## config.mk

```make
export PLATFORM = asap7
export DESIGN_NAME = hazard_ctrl_flat
export DESIGN_NICKNAME = d
export VERILOG_FILES = /design/src/rtl/hazard_ctrl_if.sv /design/src/rtl/hazard_ctrl.sv /design/src/flat_wrapper.sv
export SDC_FILE = /design/constraint.sdc
export NUM_CORES = 1
export LEC_CHECK = 0
export BUFFER_PORTS_ARGS = -buffer_cell BUFx2_ASAP7_75t_R
export CORE_MARGIN = 1.5
export CORE_UTILIZATION = 43
export CORNER = TC
export CTS_CLUSTER_DIAMETER = 50
export DETAILED_ROUTE_END_ITERATION = 16
export GPL_ROUTABILITY_DRIVEN = 0
export PLACE_DENSITY = 0.63
export SETUP_SLACK_MARGIN = 10.0
export SYNTH_ARGS = -nofsm -noshare
export SYNTH_HDL_FRONTEND = slang
export SYNTH_SLANG_ARGS = --single-unit
```

## constraint.sdc

```tcl
# times in ps, capacitances in fF
create_clock -name clk_i -period 373 [get_ports clk_i]
set_input_delay 55.95 -clock clk_i [delete_from_list [all_inputs] [get_ports clk_i]]
set_output_delay 55.95 -clock clk_i [all_outputs]
set_load 1 [all_outputs]
```

## src/rtl/hazard_ctrl_if.sv

```systemverilog
// Pipeline <-> hazard controller signal bundle.
// master: the pipeline side (drives hazard inputs, consumes controls).
// slave: the hazard controller itself.
interface hazard_ctrl_if #(
    parameter int unsigned CNT_W = 32
);
    // Hazard sources from the pipeline
    logic             ID_EX_MemRead_i;
    logic [4:0]       ID_EX_RD_i;
    logic [4:0]       IF_ID_RS1_i;
    logic [4:0]       IF_ID_RS2_i;
    logic             IF_ID_UsesRS2_i;
    logic             EX_BranchTaken_i;
    logic             MEM_Req_i;
    logic             MEM_Ready_i;

    // Pipeline controls and status
    logic             PC_Write_o;
    logic             IF_ID_Write_o;
    logic             IF_ID_Flush_o;
    logic             ID_EX_Flush_o;
    logic             EX_MEM_Write_o;
    logic             MEM_WB_Bubble_o;
    logic [1:0]       State_o;
    logic             MemTimeout_o;
    logic [CNT_W-1:0] StallCnt_o;
    logic [CNT_W-1:0] FlushCnt_o;

    modport master (
        output ID_EX_MemRead_i, ID_EX_RD_i, IF_ID_RS1_i, IF_ID_RS2_i, IF_ID_UsesRS2_i,
        output EX_BranchTaken_i, MEM_Req_i, MEM_Ready_i,
        input  PC_Write_o, IF_ID_Write_o, IF_ID_Flush_o, ID_EX_Flush_o, EX_MEM_Write_o,
        input  MEM_WB_Bubble_o, State_o, MemTimeout_o, StallCnt_o, FlushCnt_o
    );

    modport slave (
        input  ID_EX_MemRead_i, ID_EX_RD_i, IF_ID_RS1_i, IF_ID_RS2_i, IF_ID_UsesRS2_i,
        input  EX_BranchTaken_i, MEM_Req_i, MEM_Ready_i,
        output PC_Write_o, IF_ID_Write_o, IF_ID_Flush_o, ID_EX_Flush_o, EX_MEM_Write_o,
        output MEM_WB_Bubble_o, State_o, MemTimeout_o, StallCnt_o, FlushCnt_o
    );
endinterface

```

## src/rtl/hazard_ctrl.sv

```systemverilog
// Pipeline hazard controller: load-use stalls, taken-branch flushes, memory wait
// stalls with a timeout into a sticky error state, plus saturating stall/flush counters.
module hazard_ctrl #(
    parameter int unsigned TIMEOUT_CYCLES = 255,
    parameter int unsigned CNT_W          = 32
) (
    input logic          clk_i,
    input logic          rst_n_i,
    hazard_ctrl_if.slave bus
);
    typedef enum logic [1:0] {
        StRun     = 2'b00,
        StMemWait = 2'b01,
        StError   = 2'b10
    } state_e;

    localparam logic [7:0] TimeoutVal = 8'(TIMEOUT_CYCLES);

    state_e           state_q, state_d;
    logic [7:0]       wait_cnt_q, wait_cnt_d;
    logic [CNT_W-1:0] stall_cnt_q, stall_cnt_d;
    logic [CNT_W-1:0] flush_cnt_q, flush_cnt_d;

    logic load_use, mem_stall;
    logic pc_write, if_id_write, if_id_flush, id_ex_flush, ex_mem_write, mem_wb_bubble;

    // Hazard terms; x0 is never a real producer so it cannot cause a stall.
    always_comb begin
        load_use  = bus.ID_EX_MemRead_i && (bus.ID_EX_RD_i != 5'd0) &&
                    ((bus.ID_EX_RD_i == bus.IF_ID_RS1_i) ||
                     (bus.IF_ID_UsesRS2_i && (bus.ID_EX_RD_i == bus.IF_ID_RS2_i)));
        mem_stall = bus.MEM_Req_i && !bus.MEM_Ready_i;
    end

    // Next-state, wait counter and pipeline controls.
    always_comb begin
        pc_write      = 1'b1;
        if_id_write   = 1'b1;
        if_id_flush   = 1'b0;
        id_ex_flush   = 1'b0;
        ex_mem_write  = 1'b1;
        mem_wb_bubble = 1'b0;
        state_d       = state_q;
        wait_cnt_d    = wait_cnt_q;
        case (state_q)
            StRun: begin
                if (mem_stall) begin
                    pc_write      = 1'b0;
                    if_id_write   = 1'b0;
                    ex_mem_write  = 1'b0;
                    mem_wb_bubble = 1'b1;
                    state_d       = StMemWait;
                    wait_cnt_d    = 8'd1;
                end else if (bus.EX_BranchTaken_i) begin
                    if_id_flush = 1'b1;
                    id_ex_flush = 1'b1;
                end else if (load_use) begin
                    pc_write    = 1'b0;
                    if_id_write = 1'b0;
                    id_ex_flush = 1'b1;
                end
            end
            StMemWait: begin
                // On the Ready cycle the defaults let EX/MEM and MEM/WB take the access.
                if (bus.MEM_Ready_i) begin
                    state_d    = StRun;
                    wait_cnt_d = 8'd0;
                end else begin
                    pc_write      = 1'b0;
                    if_id_write   = 1'b0;
                    ex_mem_write  = 1'b0;
                    mem_wb_bubble = 1'b1;
                    if (wait_cnt_q >= TimeoutVal) begin
                        state_d = StError;
                    end else begin
                        wait_cnt_d = wait_cnt_q + 8'd1;
                    end
                end
            end
            StError: begin
                pc_write      = 1'b0;
                if_id_write   = 1'b0;
                ex_mem_write  = 1'b0;
                mem_wb_bubble = 1'b1;
            end
            default: begin
                state_d    = StRun;
                wait_cnt_d = 8'd0;
            end
        endcase
    end

    // Saturating performance counters.
    always_comb begin
        stall_cnt_d = stall_cnt_q;
        flush_cnt_d = flush_cnt_q;
        if (!pc_write && (stall_cnt_q != '1)) begin
            stall_cnt_d = stall_cnt_q + CNT_W'(1);
        end
        if (if_id_flush && (flush_cnt_q != '1)) begin
            flush_cnt_d = flush_cnt_q + CNT_W'(1);
        end
    end

    // State and counter registers.
    always_ff @(posedge clk_i or negedge rst_n_i) begin
        if (!rst_n_i) begin
            state_q     <= StRun;
            wait_cnt_q  <= 8'd0;
            stall_cnt_q <= '0;
            flush_cnt_q <= '0;
        end else begin
            state_q     <= state_d;
            wait_cnt_q  <= wait_cnt_d;
            stall_cnt_q <= stall_cnt_d;
            flush_cnt_q <= flush_cnt_d;
        end
    end

    // Drive the bundle.
    always_comb begin
        bus.PC_Write_o      = pc_write;
        bus.IF_ID_Write_o   = if_id_write;
        bus.IF_ID_Flush_o   = if_id_flush;
        bus.ID_EX_Flush_o   = id_ex_flush;
        bus.EX_MEM_Write_o  = ex_mem_write;
        bus.MEM_WB_Bubble_o = mem_wb_bubble;
        bus.State_o         = state_q;
        bus.MemTimeout_o    = (state_q == StError);
        bus.StallCnt_o      = stall_cnt_q;
        bus.FlushCnt_o      = flush_cnt_q;
    end
endmodule

```

## src/flat_wrapper.sv

```systemverilog
// flat-port wrapper written by rule: the top's interface ports become plain ports
module hazard_ctrl_flat 
#(
    parameter int unsigned TIMEOUT_CYCLES = 255,
    parameter int unsigned CNT_W          = 32
)
  (clk_i, rst_n_i, bus_ID_EX_MemRead_i, bus_ID_EX_RD_i, bus_IF_ID_RS1_i, bus_IF_ID_RS2_i, bus_IF_ID_UsesRS2_i, bus_EX_BranchTaken_i, bus_MEM_Req_i, bus_MEM_Ready_i, bus_PC_Write_o, bus_IF_ID_Write_o, bus_IF_ID_Flush_o, bus_ID_EX_Flush_o, bus_EX_MEM_Write_o, bus_MEM_WB_Bubble_o, bus_State_o, bus_MemTimeout_o, bus_StallCnt_o, bus_FlushCnt_o);
  hazard_ctrl_if #(.CNT_W(CNT_W)) bus_i ();
  input logic clk_i;
  input logic rst_n_i;
  input wire logic [$bits(bus_i.ID_EX_MemRead_i)-1:0] bus_ID_EX_MemRead_i;
  input wire logic [$bits(bus_i.ID_EX_RD_i)-1:0] bus_ID_EX_RD_i;
  input wire logic [$bits(bus_i.IF_ID_RS1_i)-1:0] bus_IF_ID_RS1_i;
  input wire logic [$bits(bus_i.IF_ID_RS2_i)-1:0] bus_IF_ID_RS2_i;
  input wire logic [$bits(bus_i.IF_ID_UsesRS2_i)-1:0] bus_IF_ID_UsesRS2_i;
  input wire logic [$bits(bus_i.EX_BranchTaken_i)-1:0] bus_EX_BranchTaken_i;
  input wire logic [$bits(bus_i.MEM_Req_i)-1:0] bus_MEM_Req_i;
  input wire logic [$bits(bus_i.MEM_Ready_i)-1:0] bus_MEM_Ready_i;
  output wire logic [$bits(bus_i.PC_Write_o)-1:0] bus_PC_Write_o;
  output wire logic [$bits(bus_i.IF_ID_Write_o)-1:0] bus_IF_ID_Write_o;
  output wire logic [$bits(bus_i.IF_ID_Flush_o)-1:0] bus_IF_ID_Flush_o;
  output wire logic [$bits(bus_i.ID_EX_Flush_o)-1:0] bus_ID_EX_Flush_o;
  output wire logic [$bits(bus_i.EX_MEM_Write_o)-1:0] bus_EX_MEM_Write_o;
  output wire logic [$bits(bus_i.MEM_WB_Bubble_o)-1:0] bus_MEM_WB_Bubble_o;
  output wire logic [$bits(bus_i.State_o)-1:0] bus_State_o;
  output wire logic [$bits(bus_i.MemTimeout_o)-1:0] bus_MemTimeout_o;
  output wire logic [$bits(bus_i.StallCnt_o)-1:0] bus_StallCnt_o;
  output wire logic [$bits(bus_i.FlushCnt_o)-1:0] bus_FlushCnt_o;
  assign bus_i.ID_EX_MemRead_i = bus_ID_EX_MemRead_i;
  assign bus_i.ID_EX_RD_i = bus_ID_EX_RD_i;
  assign bus_i.IF_ID_RS1_i = bus_IF_ID_RS1_i;
  assign bus_i.IF_ID_RS2_i = bus_IF_ID_RS2_i;
  assign bus_i.IF_ID_UsesRS2_i = bus_IF_ID_UsesRS2_i;
  assign bus_i.EX_BranchTaken_i = bus_EX_BranchTaken_i;
  assign bus_i.MEM_Req_i = bus_MEM_Req_i;
  assign bus_i.MEM_Ready_i = bus_MEM_Ready_i;
  assign bus_PC_Write_o = bus_i.PC_Write_o;
  assign bus_IF_ID_Write_o = bus_i.IF_ID_Write_o;
  assign bus_IF_ID_Flush_o = bus_i.IF_ID_Flush_o;
  assign bus_ID_EX_Flush_o = bus_i.ID_EX_Flush_o;
  assign bus_EX_MEM_Write_o = bus_i.EX_MEM_Write_o;
  assign bus_MEM_WB_Bubble_o = bus_i.MEM_WB_Bubble_o;
  assign bus_State_o = bus_i.State_o;
  assign bus_MemTimeout_o = bus_i.MemTimeout_o;
  assign bus_StallCnt_o = bus_i.StallCnt_o;
  assign bus_FlushCnt_o = bus_i.FlushCnt_o;
  hazard_ctrl #(.TIMEOUT_CYCLES(TIMEOUT_CYCLES), .CNT_W(CNT_W)) u_core (.clk_i(clk_i), .rst_n_i(rst_n_i), .bus(bus_i));
endmodule
```

# Word level (Yosys, flattened, before mapping)
# Index checks and enable logic that the tools add are counted.
# word_totals
ram_bits	0
mem_bits_ro	0
reg_bits	74
mem_count	0
out_inout_bits	73
latch_bits	0
in_bits	22
# classes
n_bitwise	1
n_div	0
mux	25
n_shift	0
addsub	3
reduce_logical	13
n_eq_ne	9
magnitude_cmp	1
mul	0
# op_table
op	count
32-bit by 1-bit adder with 32-bit output, second input constant	2
32-bit != test, second input constant	2
8-bit two-way mux	3
8-bit case mux with 3 select lines	1
1-bit two-way mux	14
5-bit equality test	2
1-bit case mux with 3 select lines	3
8-bit by 1-bit adder with 8-bit output, second input constant	1
8-bit greater-or-equal comparator, second input constant	1
1-bit logical AND	6
2-bit two-way mux	3
2-bit case mux with 3 select lines	1
3-bit AND reduction	2
5-bit nonzero test	1
3-bit by 2-bit != test with 1-bit output, second input constant	1
3-bit != test, second input constant	1
2-bit by 1-bit equality test with 1-bit output, second input constant	1
2-bit equality test, second input constant	1
1-bit zero test	2
2-bit zero test	1
2-bit by 1-bit != test with 1-bit output, second input constant	1
1-bit logical OR	1
1-bit NOT	1

# Depth between registers and ports, before layout
# Gate-level depths: netlist of the first run.
# logic_depth
depth_word	10
depth_mapped	10
mapped_depth_nobuf	7

# Worst setup path before layout of the first run
# Ideal clock, no wire load.
# synth_path
path_type	register to register
from	register u_core.stall_cnt_q[4], in the netlist u_core.bus.StallCnt_o[4]
to	register u_core.stall_cnt_q[31], in the netlist u_core.bus.StallCnt_o[31]
setup_slack_ps	13.0
t_arrival_ps	334.0
required_ps	347.0
period_less_slack_ps	360.0
path_stages_with_launch	7
path_cell_list	DFFASRHQNx1 > OR5x1 > OR3x2 > OR4x2 > OR3x1 > OR5x1 > OAI21x1
# synth_between
elab_chain_cells	2
word_cells_on_any_way	3
# synth_rtl
item	line_no	rtl
start: declaration	hazard_ctrl.sv:21	logic [CNT_W-1:0] stall_cnt_q, stall_cnt_d;
start signal: assignment	hazard_ctrl.sv:115	stall_cnt_q <= stall_cnt_d;
branches (longest 2 deep; another with 32-bit by 1-bit adder with 32-bit output)	-	
# Several ways; the timed one is not identified.
# A chain may end at the register's enable or synchronous reset.

# Worst setup path in the final report of the first run
# Same ends and word-level chain as after synthesis.

==> results.toml, run 1 <==
[run_status]
status = "completed"

[floorplan]
dieArea_sq_um = 218
core-area_sq_um = 136
boundaryPins = 95
die_y_um = 14.8
fp-row-count = 43
initial_utilization = 0.438
fp.dieW_um = 14.8

[logic_synthesis]
seq_area_frac_synth = 0.471
synth_common_cells = "INVx1 (76), DFFASRHQNx1 (74), XNOR2x2 (47), OR3x1 (34), OR4x1 (32)"
async_reset_ff_frac = 1.00
synth-warning-count = 1
synth-seq-cells = 74
synth_top_area_frac = 0.471
synth_area_sq_um = 59.5
ys.flop_type = "DFFASRHQNx1"
ys_types = 37
syn-instance-count = 401
synth_area_per_cell_sq_um = 0.148
synthTopCellsByArea = "DFFASRHQNx1 (47%), XNOR2x2 (13%), INVx1 (5.6%)"
yosysMostFrequentCell = "INVx1"
yosysTopAreaCell = "DFFASRHQNx1"

[flow_run]
cap_violations = 0

[pwr]
p_sw_frac = 0.282
p_int_uw = 226
vdd_ir_drop_max_mv = 1.53
power.density_nw_per_um2 = 4200
power.net_switching_uw = 88.8
total_power_uw = 315
p_seq_frac = 0.492
power.share.clock = 0.438
p_leak_nw = 65.9
pwr-share-comb = 0.071

[global_route]
grt_pass1_vias = 4223
track_usage = 0.0719
grt_pass1_wl_mm = 2.00
grt_max_degree = 75
overflow = 0

[setup_path]
cp-start-kind = "register"
required_ps = 417
regToRegSetupSlack_ps = 19
crit_type = "register to register"
worstPathArrival_ps = 398
path_max_fanout = 6
end_kind = "register"

[routing]
vias = 4319
drc = 0
firstDrtPassIters = 3
wl_per_cell_um = 1.82
wl_m2_um = 487
wl_mm = 1.24
route.m4.wl_um = 113
drt-vias-per-instance = 6.33
route.m3.wl_um = 599
ant_nets = 0
drt_iter0_markers = 129

[timing]
finalSetupViolCount = 0
fin_crit_ps = 354
tns_ps = 0
hold_viol = 0
rsz0062_at_grt = "false"
fin_skew_ps = 3.44
tightest_slew_ps = 143
fmax_ghz = 2.83
relSlewSlack = 0.553
finalCritPeriodShare = 0.949
holdWs_ps = 16.6
report.final.slew_viol_count = 0
setup_ws_ps = 19.2

[cells_and_area]
multiInputGateArea_sq_um = 27.3
antenna_cells = 0
seq_area_sq_um = 28.1
fin_cells = 682
stdcell_area_sq_um = 74.9
layout.nets = 615
syn2layout_area_growth_pct = 25.8
utilization = 0.551
fillers = 783
drive_above_1_share = 0.381

[hold_path]
hold_path.class = "input pin to asynchronous set/reset pin"

[place]
placed_area_sq_um = 73.1
hpwlAfterDp_um = 945
io_buffers = 94
place_ws_ps = 16.2
dpl.cell_count = 663

[clock_tree]
insertion_delay_ps = 63
htree_levels = 3
cts_tree = "done"
clockBufferDepth = 2
clkSinkCount = 74
cts.reportedPaths.clkPinSlew_ps = 22
cts_made_buffers = 9
root_buffer = "BUFx4"
==> critical path, cell delays in order (launching register included) <==
cell and delay [ps]:
DFFASRHQNx1 65, OR5x1 57, OR3x2 47, OR4x2 51, OR3x1 40, OR5x1 58, OAI21x1 16
==> cell families (layout without fill, tap and decap cells) <==
logic type,after synthesis,after routing,synth area share
and+or+nand+nor,143,143,0.232
buffers and inverters,87,209,0.0703
DFF,74,74,0.471
xor gates and xnor gates,52,52,0.141
AOI/OAI and AO/OA,44,44,0.0850
other,1,74,0.000735
==> area by class of cell <==
class / instances / area share
sequential: 74 / 0.374
multi-input combinational: 239 / 0.364
timing repair buffer: 116 / 0.119
inverter: 78 / 0.0467
tie: 74 / 0.0432
tap: 86 / 0.0335
clock buffer: 14 / 0.0185
timing repair inverter: 1 / 0.00117
==> registers in the layout, indices dropped and copies added, names as in the netlist <==
| signal | flops |
|---|---|
| u_core.bus.StallCnt_o | 32 |
| u_core.bus.State_o | 2 |
| u_core.wait_cnt_q | 8 |
| u_core.bus.FlushCnt_o | 32 |
==> power groups by stage <==
stage | clock (mW) | combinational, mW | sequential (mW)
6_report | 0.138 | 0.0222 | 0.155
5_1_grt | 0.148 | 0.0239 | 0.155
4_1_cts | 0.141 | 0.0221 | 0.155
3_5_place_dp | 0 | 0.0221 | 0.160
3_3_place_gp | 0 | 0.0219 | 0.160
2_1_floorplan | 0 | 0.0117 | 0.160
==> worst paths after layout <==
check / start / to / depth (start not counted)
setup / recovery: u_core.bus.StallCnt_o[4] / u_core.bus.StallCnt_o[31] / 6
hold / removal: rst_n_i / u_core.bus.FlushCnt_o[3] / 2
setup reg to reg: u_core.bus.StallCnt_o[4] / u_core.bus.StallCnt_o[31] / 6
hold reg to reg: u_core.bus.StallCnt_o[31] / u_core.bus.StallCnt_o[31] / 1
max in group asynchronous: rst_n_i / u_core.wait_cnt_q[7] / 2
min in group clk_i: bus_MEM_Req_i / u_core.bus.State_o[0] / 3
==> metal layers <==
layer | part of all wire | vias up | global-route usage
M1 | - | 1641 | -
M2 | 0.39 | 2402 | 0.156
M3 | 0.48 | 216 | 0.142
M4 | 0.091 | 58 | 0.0296
M5 | 0.032 | 2 | 0.0261
M6 | 0 | 0 | 0
M7 | 0 | - | 0
==> placed cells by master, fill, tap and decap left out, types with 5 or more instances in the layout <==
| cell | count |
|---|---|
| INVx1 | 76 |
| AND2x2 | 13 |
| TIEHIx1 | 74 |
| AND3x1 | 7 |
| NOR2x1 | 13 |
| BUFx2 | 98 |
| OR4x1 | 32 |
| XNOR2x2 | 47 |
| BUFx4 | 9 |
| AOI21x1 | 5 |
| OR2x2 | 12 |
| AO21x1 | 8 |
| OR3x1 | 34 |
| OA211x2 | 6 |
| NAND2x1 | 8 |
| OA21x2 | 9 |
| BUFx3 | 20 |
| DFFASRHQNx1 | 74 |
| OAI21x1 | 10 |
| OR5x1 | 14 |
==> timing repair <==
| item | CTS | global route |
|---|---|---|
| setup buffers | 2 | 2 |
| cloned | 1 | 0 |
| pin swaps | 0 | 1 |
| endpoints found under the setup margin | 2 | 2 |
| hold endpoints to repair | 0 | 0 |
| resized for setup | 3 | 0 |
| hold buffers | 0 | 0 |
Note: power is estimated with default switching activity, not from simulation.
==> run 2, diff against run 1 <==
--- a/config.mk
+++ b/config.mk
@@ -6,13 +6,14 @@
 export NUM_CORES = 1
 export LEC_CHECK = 0
 export BUFFER_PORTS_ARGS = -buffer_cell BUFx2_ASAP7_75t_R
+export CORE_ASPECT_RATIO = 0.7
 export CORE_MARGIN = 1.5
 export CORE_UTILIZATION = 43
 export CORNER = TC
 export CTS_CLUSTER_DIAMETER = 50
 export DETAILED_ROUTE_END_ITERATION = 16
 export GPL_ROUTABILITY_DRIVEN = 0
-export PLACE_DENSITY = 0.63
+export PLACE_DENSITY = 0.74
 export SETUP_SLACK_MARGIN = 10.0
 export SYNTH_ARGS = -nofsm -noshare
 export SYNTH_HDL_FRONTEND = slang
==> run 2 against run 1 <==
Net effect: sequential cell count is the same; global-route usage about the same; die area grew 0.51%; cell count down 1.2%; total power grew 4.4%; sequential power about the same; first-iteration DRC count is 15% lower; clock skew is 1.9 ps higher; via count rose by 3.5%.
==> results.toml, run 2 (synthesized netlist as in run 1, its figures left out) <==
[cells_and_area]
seq_area_sq_um = 28.1
fillers = 693
layout.nets = 619
fin_cells = 674
multiInputGateArea_sq_um = 27.3
layout_common_cells = "BUFx2 (95), INVx1 (75), DFFASRHQNx1 (74), TIEHIx1 (74), XNOR2x2 (47)"
drive_above_1_share = 0.390
syn2layout_area_growth_pct = 26.1
layout_commonest_cell = "BUFx2"
antenna_cells = 0

[floorplan]
fp.dieW_um = 17.1
fp-row-count = 36
core-area_sq_um = 136
boundaryPins = 95
die_y_um = 12.8
initial_utilization = 0.436
dieArea_sq_um = 219

[routing]
vias = 4470
drc = 0
wl_per_cell_um = 1.90
firstDrtPassIters = 2
drt_iter0_markers = 110
ant_nets = 0
wl_mm = 1.28
drt-vias-per-instance = 6.63

[timing]
hold_viol = 0
finalCritPeriodShare = 0.952
tightest_slew_ps = 173
rsz0062_at_grt = "true"
tns_ps = 0
fin_crit_ps = 355
finalSetupViolCount = 0
fin_skew_ps = 5.30
fmax_ghz = 2.82
report.final.slew_viol_count = 0
relSlewSlack = 0.459

[place]
io_buffers = 94
dpl.cell_count = 651
hpwlAfterDp_um = 999

[clock_tree]
cts_tree = "done"
clockBufferDepth = 2
clkSinkCount = 74
hold_buffers = 0
htree_levels = 3
cts_made_buffers = 9
insertion_delay_ps = 64
cts.reportedPaths.clkPinSlew_ps = 27
root_buffer = "BUFx4"

[setup_path]
path_cells = "OR5x1, OR3x2, OR4x2, OR3x1, OR5x1, OAI21x1"
required_ps = 418
crit_path_frequent_cell = "OR5x1"
end_kind = "register"
r2r-end = "u_core.bus.StallCnt_o[31]"
r2r_start = "u_core.bus.StallCnt_o[4]"
crit_start = "u_core.bus.StallCnt_o[4]"
worstPathArrival_ps = 400
crit_end = "u_core.bus.StallCnt_o[31]"
reg2reg_depth = 6
crit_type = "register to register"
crit_path_max_incr_delay_ps = 65
crit_slowest_cell = "DFFASRHQNx1"
cp-start-kind = "register"
regToRegSetupSlack_ps = 18
path_max_fanout = 8

[pwr]
total_power_uw = 328
vdd_ir_drop_max_mv = 1.99
power.density_nw_per_um2 = 4370
p_leak_nw = 67.0

[global_route]
grt_max_degree = 40
overflow = 0
grt_pass1_wl_mm = 2.06
track_usage = 0.0721
grt_pass1_vias = 4132

[run_status]
status = "completed"

[hold_path]
hold_path.class = "input pin to asynchronous set/reset pin"

[flow_run]
cap_violations = 0
[run 2: timing repair]
item | in CTS | in global routing
gates resized for setup | 3 | 2
setup buffers | 2 | 4
pin swaps | 0 | 1
endpoints found under the setup margin | 2 | 9
cloned | 1 | 0
[run 2: how the worst min path moves through the flow]
stage                         startpoint  slack, ps  cells after the start                        end
2_1_floorplan                    rst_n_i         35                      0   u_core.bus.FlushCnt_o[0]
3_3_place_gp   u_core.bus.StallCnt_o[31]         59                      1  u_core.bus.StallCnt_o[31]
3_5_place_dp   u_core.bus.StallCnt_o[31]         60                      1  u_core.bus.StallCnt_o[31]
4_1_cts                          rst_n_i         16                      1  u_core.bus.FlushCnt_o[16]
5_1_grt                          rst_n_i         12                      1  u_core.bus.FlushCnt_o[11]
6_report                         rst_n_i         12                      1  u_core.bus.FlushCnt_o[11]
[run 2: through the flow]
step | worst slack (ps) | util | hold WS (ps) | area, sq um
3_3_place_gp | 20.8 | 0.533 | 58.6 | 72.8
3_5_place_dp | 18.4 | 0.533 | 59.6 | 72.8
2_1_floorplan | 13.0 | - | 34.8 | 62.7
4_1_cts | 18.0 | 0.547 | 15.8 | 74.7
5_1_grt | 9.35 | 0.550 | 12.3 | 75.1
6_report | 17.9 | 0.550 | 12.2 | 75.1
[run 2: critical path, delay by kind of cell, from the launching register on]
family           cells  cell delay [ps]
AND/OR/NAND/NOR      5              253
flip-flops           1               65
AO/OA/AOI/OAI        1               17
[run 2: where the power goes]
part           switching (mW)  internal [mW]
Sequential                  0          0.154
Clock                  0.0895         0.0622
Combinational          0.0140        0.00828
[run 2: layer usage]
layer / up-vias / track usage / wire length, um
M1: 1652 / - / -
M2: 2446 / 0.174 / 514
M3: 315 / 0.134 / 586
M4: 57 / 0.0349 / 157
M5: 0 / 0.0119 / 24
M6: 0 / 0 / 0
M7: - / 0 / 0
[run 2: cell type report]
cell class	count	share of cell area
clock buffers	11	0.0155
inverters	78	0.0468
flip-flops and latches	74	0.374
multi-input cells	239	0.363
repair inverters	1	0.00117
tie cells	74	0.0431
well taps	72	0.0280
clock inverters	5	0.00621
repair buffers	120	0.122
==> run 3, diff against run 2 <==
--- a/config.mk
+++ b/config.mk
@@ -5,15 +5,15 @@
 export SDC_FILE = /design/constraint.sdc
 export NUM_CORES = 1
 export LEC_CHECK = 0
-export BUFFER_PORTS_ARGS = -buffer_cell BUFx2_ASAP7_75t_R
 export CORE_ASPECT_RATIO = 0.7
 export CORE_MARGIN = 1.5
 export CORE_UTILIZATION = 43
 export CORNER = TC
 export CTS_CLUSTER_DIAMETER = 50
 export DETAILED_ROUTE_END_ITERATION = 16
+export DONT_BUFFER_PORTS = 1
 export GPL_ROUTABILITY_DRIVEN = 0
-export PLACE_DENSITY = 0.74
+export PLACE_DENSITY = 0.68
 export SETUP_SLACK_MARGIN = 10.0
 export SYNTH_ARGS = -nofsm -noshare
 export SYNTH_HDL_FRONTEND = slang
==> run 3 against run 2 <==
Net effect: sequential share of layout area grew 3.8 points; design area shrank 9.2%; fmax shrank 0.19%; utilization shrank 5.1 points; first-iteration DRC count shrank 17%; total power shrank 3.4%; die area is the same; sequential power is essentially flat; highest routed layer unchanged; hold slack gained 2.3 ps; global-route usage shrank 0.75 points; via count shrank 11%; clock skew shrank 0.086 ps.
==> results.toml, run 3 (synthesized netlist as in run 1, its figures left out) <==
[floorplan]
fp-row-count = 36
boundaryPins = 95
die_y_um = 12.8
initial_utilization = 0.436
fp.dieW_um = 17.1
dieArea_sq_um = 219
core-area_sq_um = 136

[timing]
fin_crit_ps = 356
relSlewSlack = 0.632
hold_viol = 0
setup_ws_ps = 17.2
finalCritPeriodShare = 0.954
tightest_slew_ps = 118
finalSetupViolCount = 0
fmax_ghz = 2.81
tns_ps = 0
rsz0062_at_grt = "false"
report.final.slew_viol_count = 0
fin_skew_ps = 5.21

[cells_and_area]
stdcell_area_sq_um = 68.1
layout.nets = 522
layout_commonest_cell = "INVx1"
drive_above_1_share = 0.269
syn2layout_area_growth_pct = 14.4
antenna_cells = 0
layout_common_cells = "INVx1 (76), DFFASRHQNx1 (74), TIEHIx1 (74)"

[routing]
route.m3.wl_um = 517
drc = 0
drt-vias-per-instance = 6.88
route.m4.wl_um = 152
wl_mm = 1.17
wl_per_cell_um = 2.03
ant_nets = 0
wl_m2_um = 453
vias = 3968
drt_iter0_markers = 91
firstDrtPassIters = 3

[setup_path]
crit_path_max_incr_delay_ps = 73
path_cells = "OR5x1, OR3x2, BUFx3, OR3x1, OR3x1, OR4x1, XNOR2x2"
path_delay_family = "simple AND/OR/NAND/NOR gates"
crit_slowest_cell = "DFFASRHQNx1"
r2r_start = "u_core.bus.StallCnt_o[0]"
critical_path_buf_inv_count = 1
crit_end = "u_core.bus.StallCnt_o[14]"
cp-start-kind = "register"
crit_type = "register to register"
end_kind = "register"
crit_start = "u_core.bus.StallCnt_o[0]"
regToRegSetupSlack_ps = 17
worstPathArrival_ps = 405
path_max_fanout = 5
reg2reg_depth = 7
crit_path_frequent_cell = "OR3x1"
required_ps = 422
cp_num_cells = 7
r2r-end = "u_core.bus.StallCnt_o[14]"

[flow_run]
cap_violations = 0

[place]
place_ws_ps = 20.8
placed_area_sq_um = 65.9
hpwlAfterDp_um = 906
io_buffers = 0

[pwr]
total_power_uw = 317
p_leak_nw = 54.9
power.density_nw_per_um2 = 4660
vdd_ir_drop_max_mv = 2.12

[clock_tree]
root_buffer = "BUFx4"
cts_tree = "done"
cts_made_buffers = 9
htree_levels = 3
cts.reportedPaths.clkPinSlew_ps = 25
clkSinkCount = 74
insertion_delay_ps = 65
clockBufferDepth = 2

[global_route]
grt_max_degree = 75
grt_pass1_vias = 3582
grt_pass1_wl_mm = 1.84
track_usage = 0.0646
overflow = 0

[hold_path]
hold_path.class = "input pin to asynchronous set/reset pin"

[run_status]
status = "completed"
run 3: how the worst min path moves through the flow:
| stage | from | endpoint | slack (ps) |
|---|---|---|---|
| after floorplan | rst_n_i | u_core.bus.FlushCnt_o[0] | 35 |
| after global placement | rst_n_i | u_core.bus.FlushCnt_o[16] | 36 |
| after detailed placement | rst_n_i | u_core.bus.FlushCnt_o[16] | 37 |
| after CTS | rst_n_i | u_core.bus.FlushCnt_o[16] | 2 |
| after global routing | rst_n_i | u_core.bus.FlushCnt_o[16] | 17 |
| final | rst_n_i | u_core.bus.FlushCnt_o[16] | 14 |
run 3: metal layers:
| layer | track usage | up-vias | part of all wire |
|---|---|---|---|
| M5 | 0.0149 | 0 | 0.040 |
| M4 | 0.0387 | 62 | 0.13 |
| M7 | 0 | - | 0 |
| M3 | 0.118 | 275 | 0.44 |
| M1 | - | 1460 | - |
| M6 | 0 | 0 | 0 |
| M2 | 0.147 | 2171 | 0.39 |
run 3: repair_timing:
action	in CTS	in global routing
setup buffers	0	1
cloned	0	1
endpoints found under the hold margin	74	1
endpoints found under the setup margin	2	2
hold buffers	1	1
run 3: layout make-up:
| cell class | instances | area (sq um) |
|---|---|---|
| Timing Repair inverter | 1 | 0.0875 |
| Clock inverter | 7 | 0.846 |
| Sequential cell | 74 | 28.1 |
| Multi-Input combinational cell | 239 | 27.3 |
| Timing Repair Buffer | 23 | 2.14 |
| Clock buffer | 9 | 0.919 |
| Tap cell | 72 | 2.10 |
| Tie cell | 74 | 3.24 |
| Fill cell | 685 | 68.3 |
| Inverter | 78 | 3.50 |
run 3: power breakdown:
group | switching [mW] | internal, mW
Combinational | 0.0116 | 0.00569
Sequential | 0 | 0.154
Clock | 0.0920 | 0.0536
run 3: metrics by stage:
stage,hold slack [ps],std cells,util
finish,14.4,577,0.499
global route,16.7,577,0.499
CTS,1.51,574,0.497
detailed placement,36.5,557,0.483
global placement,36.5,557,0.483
floorplan,34.8,474,-
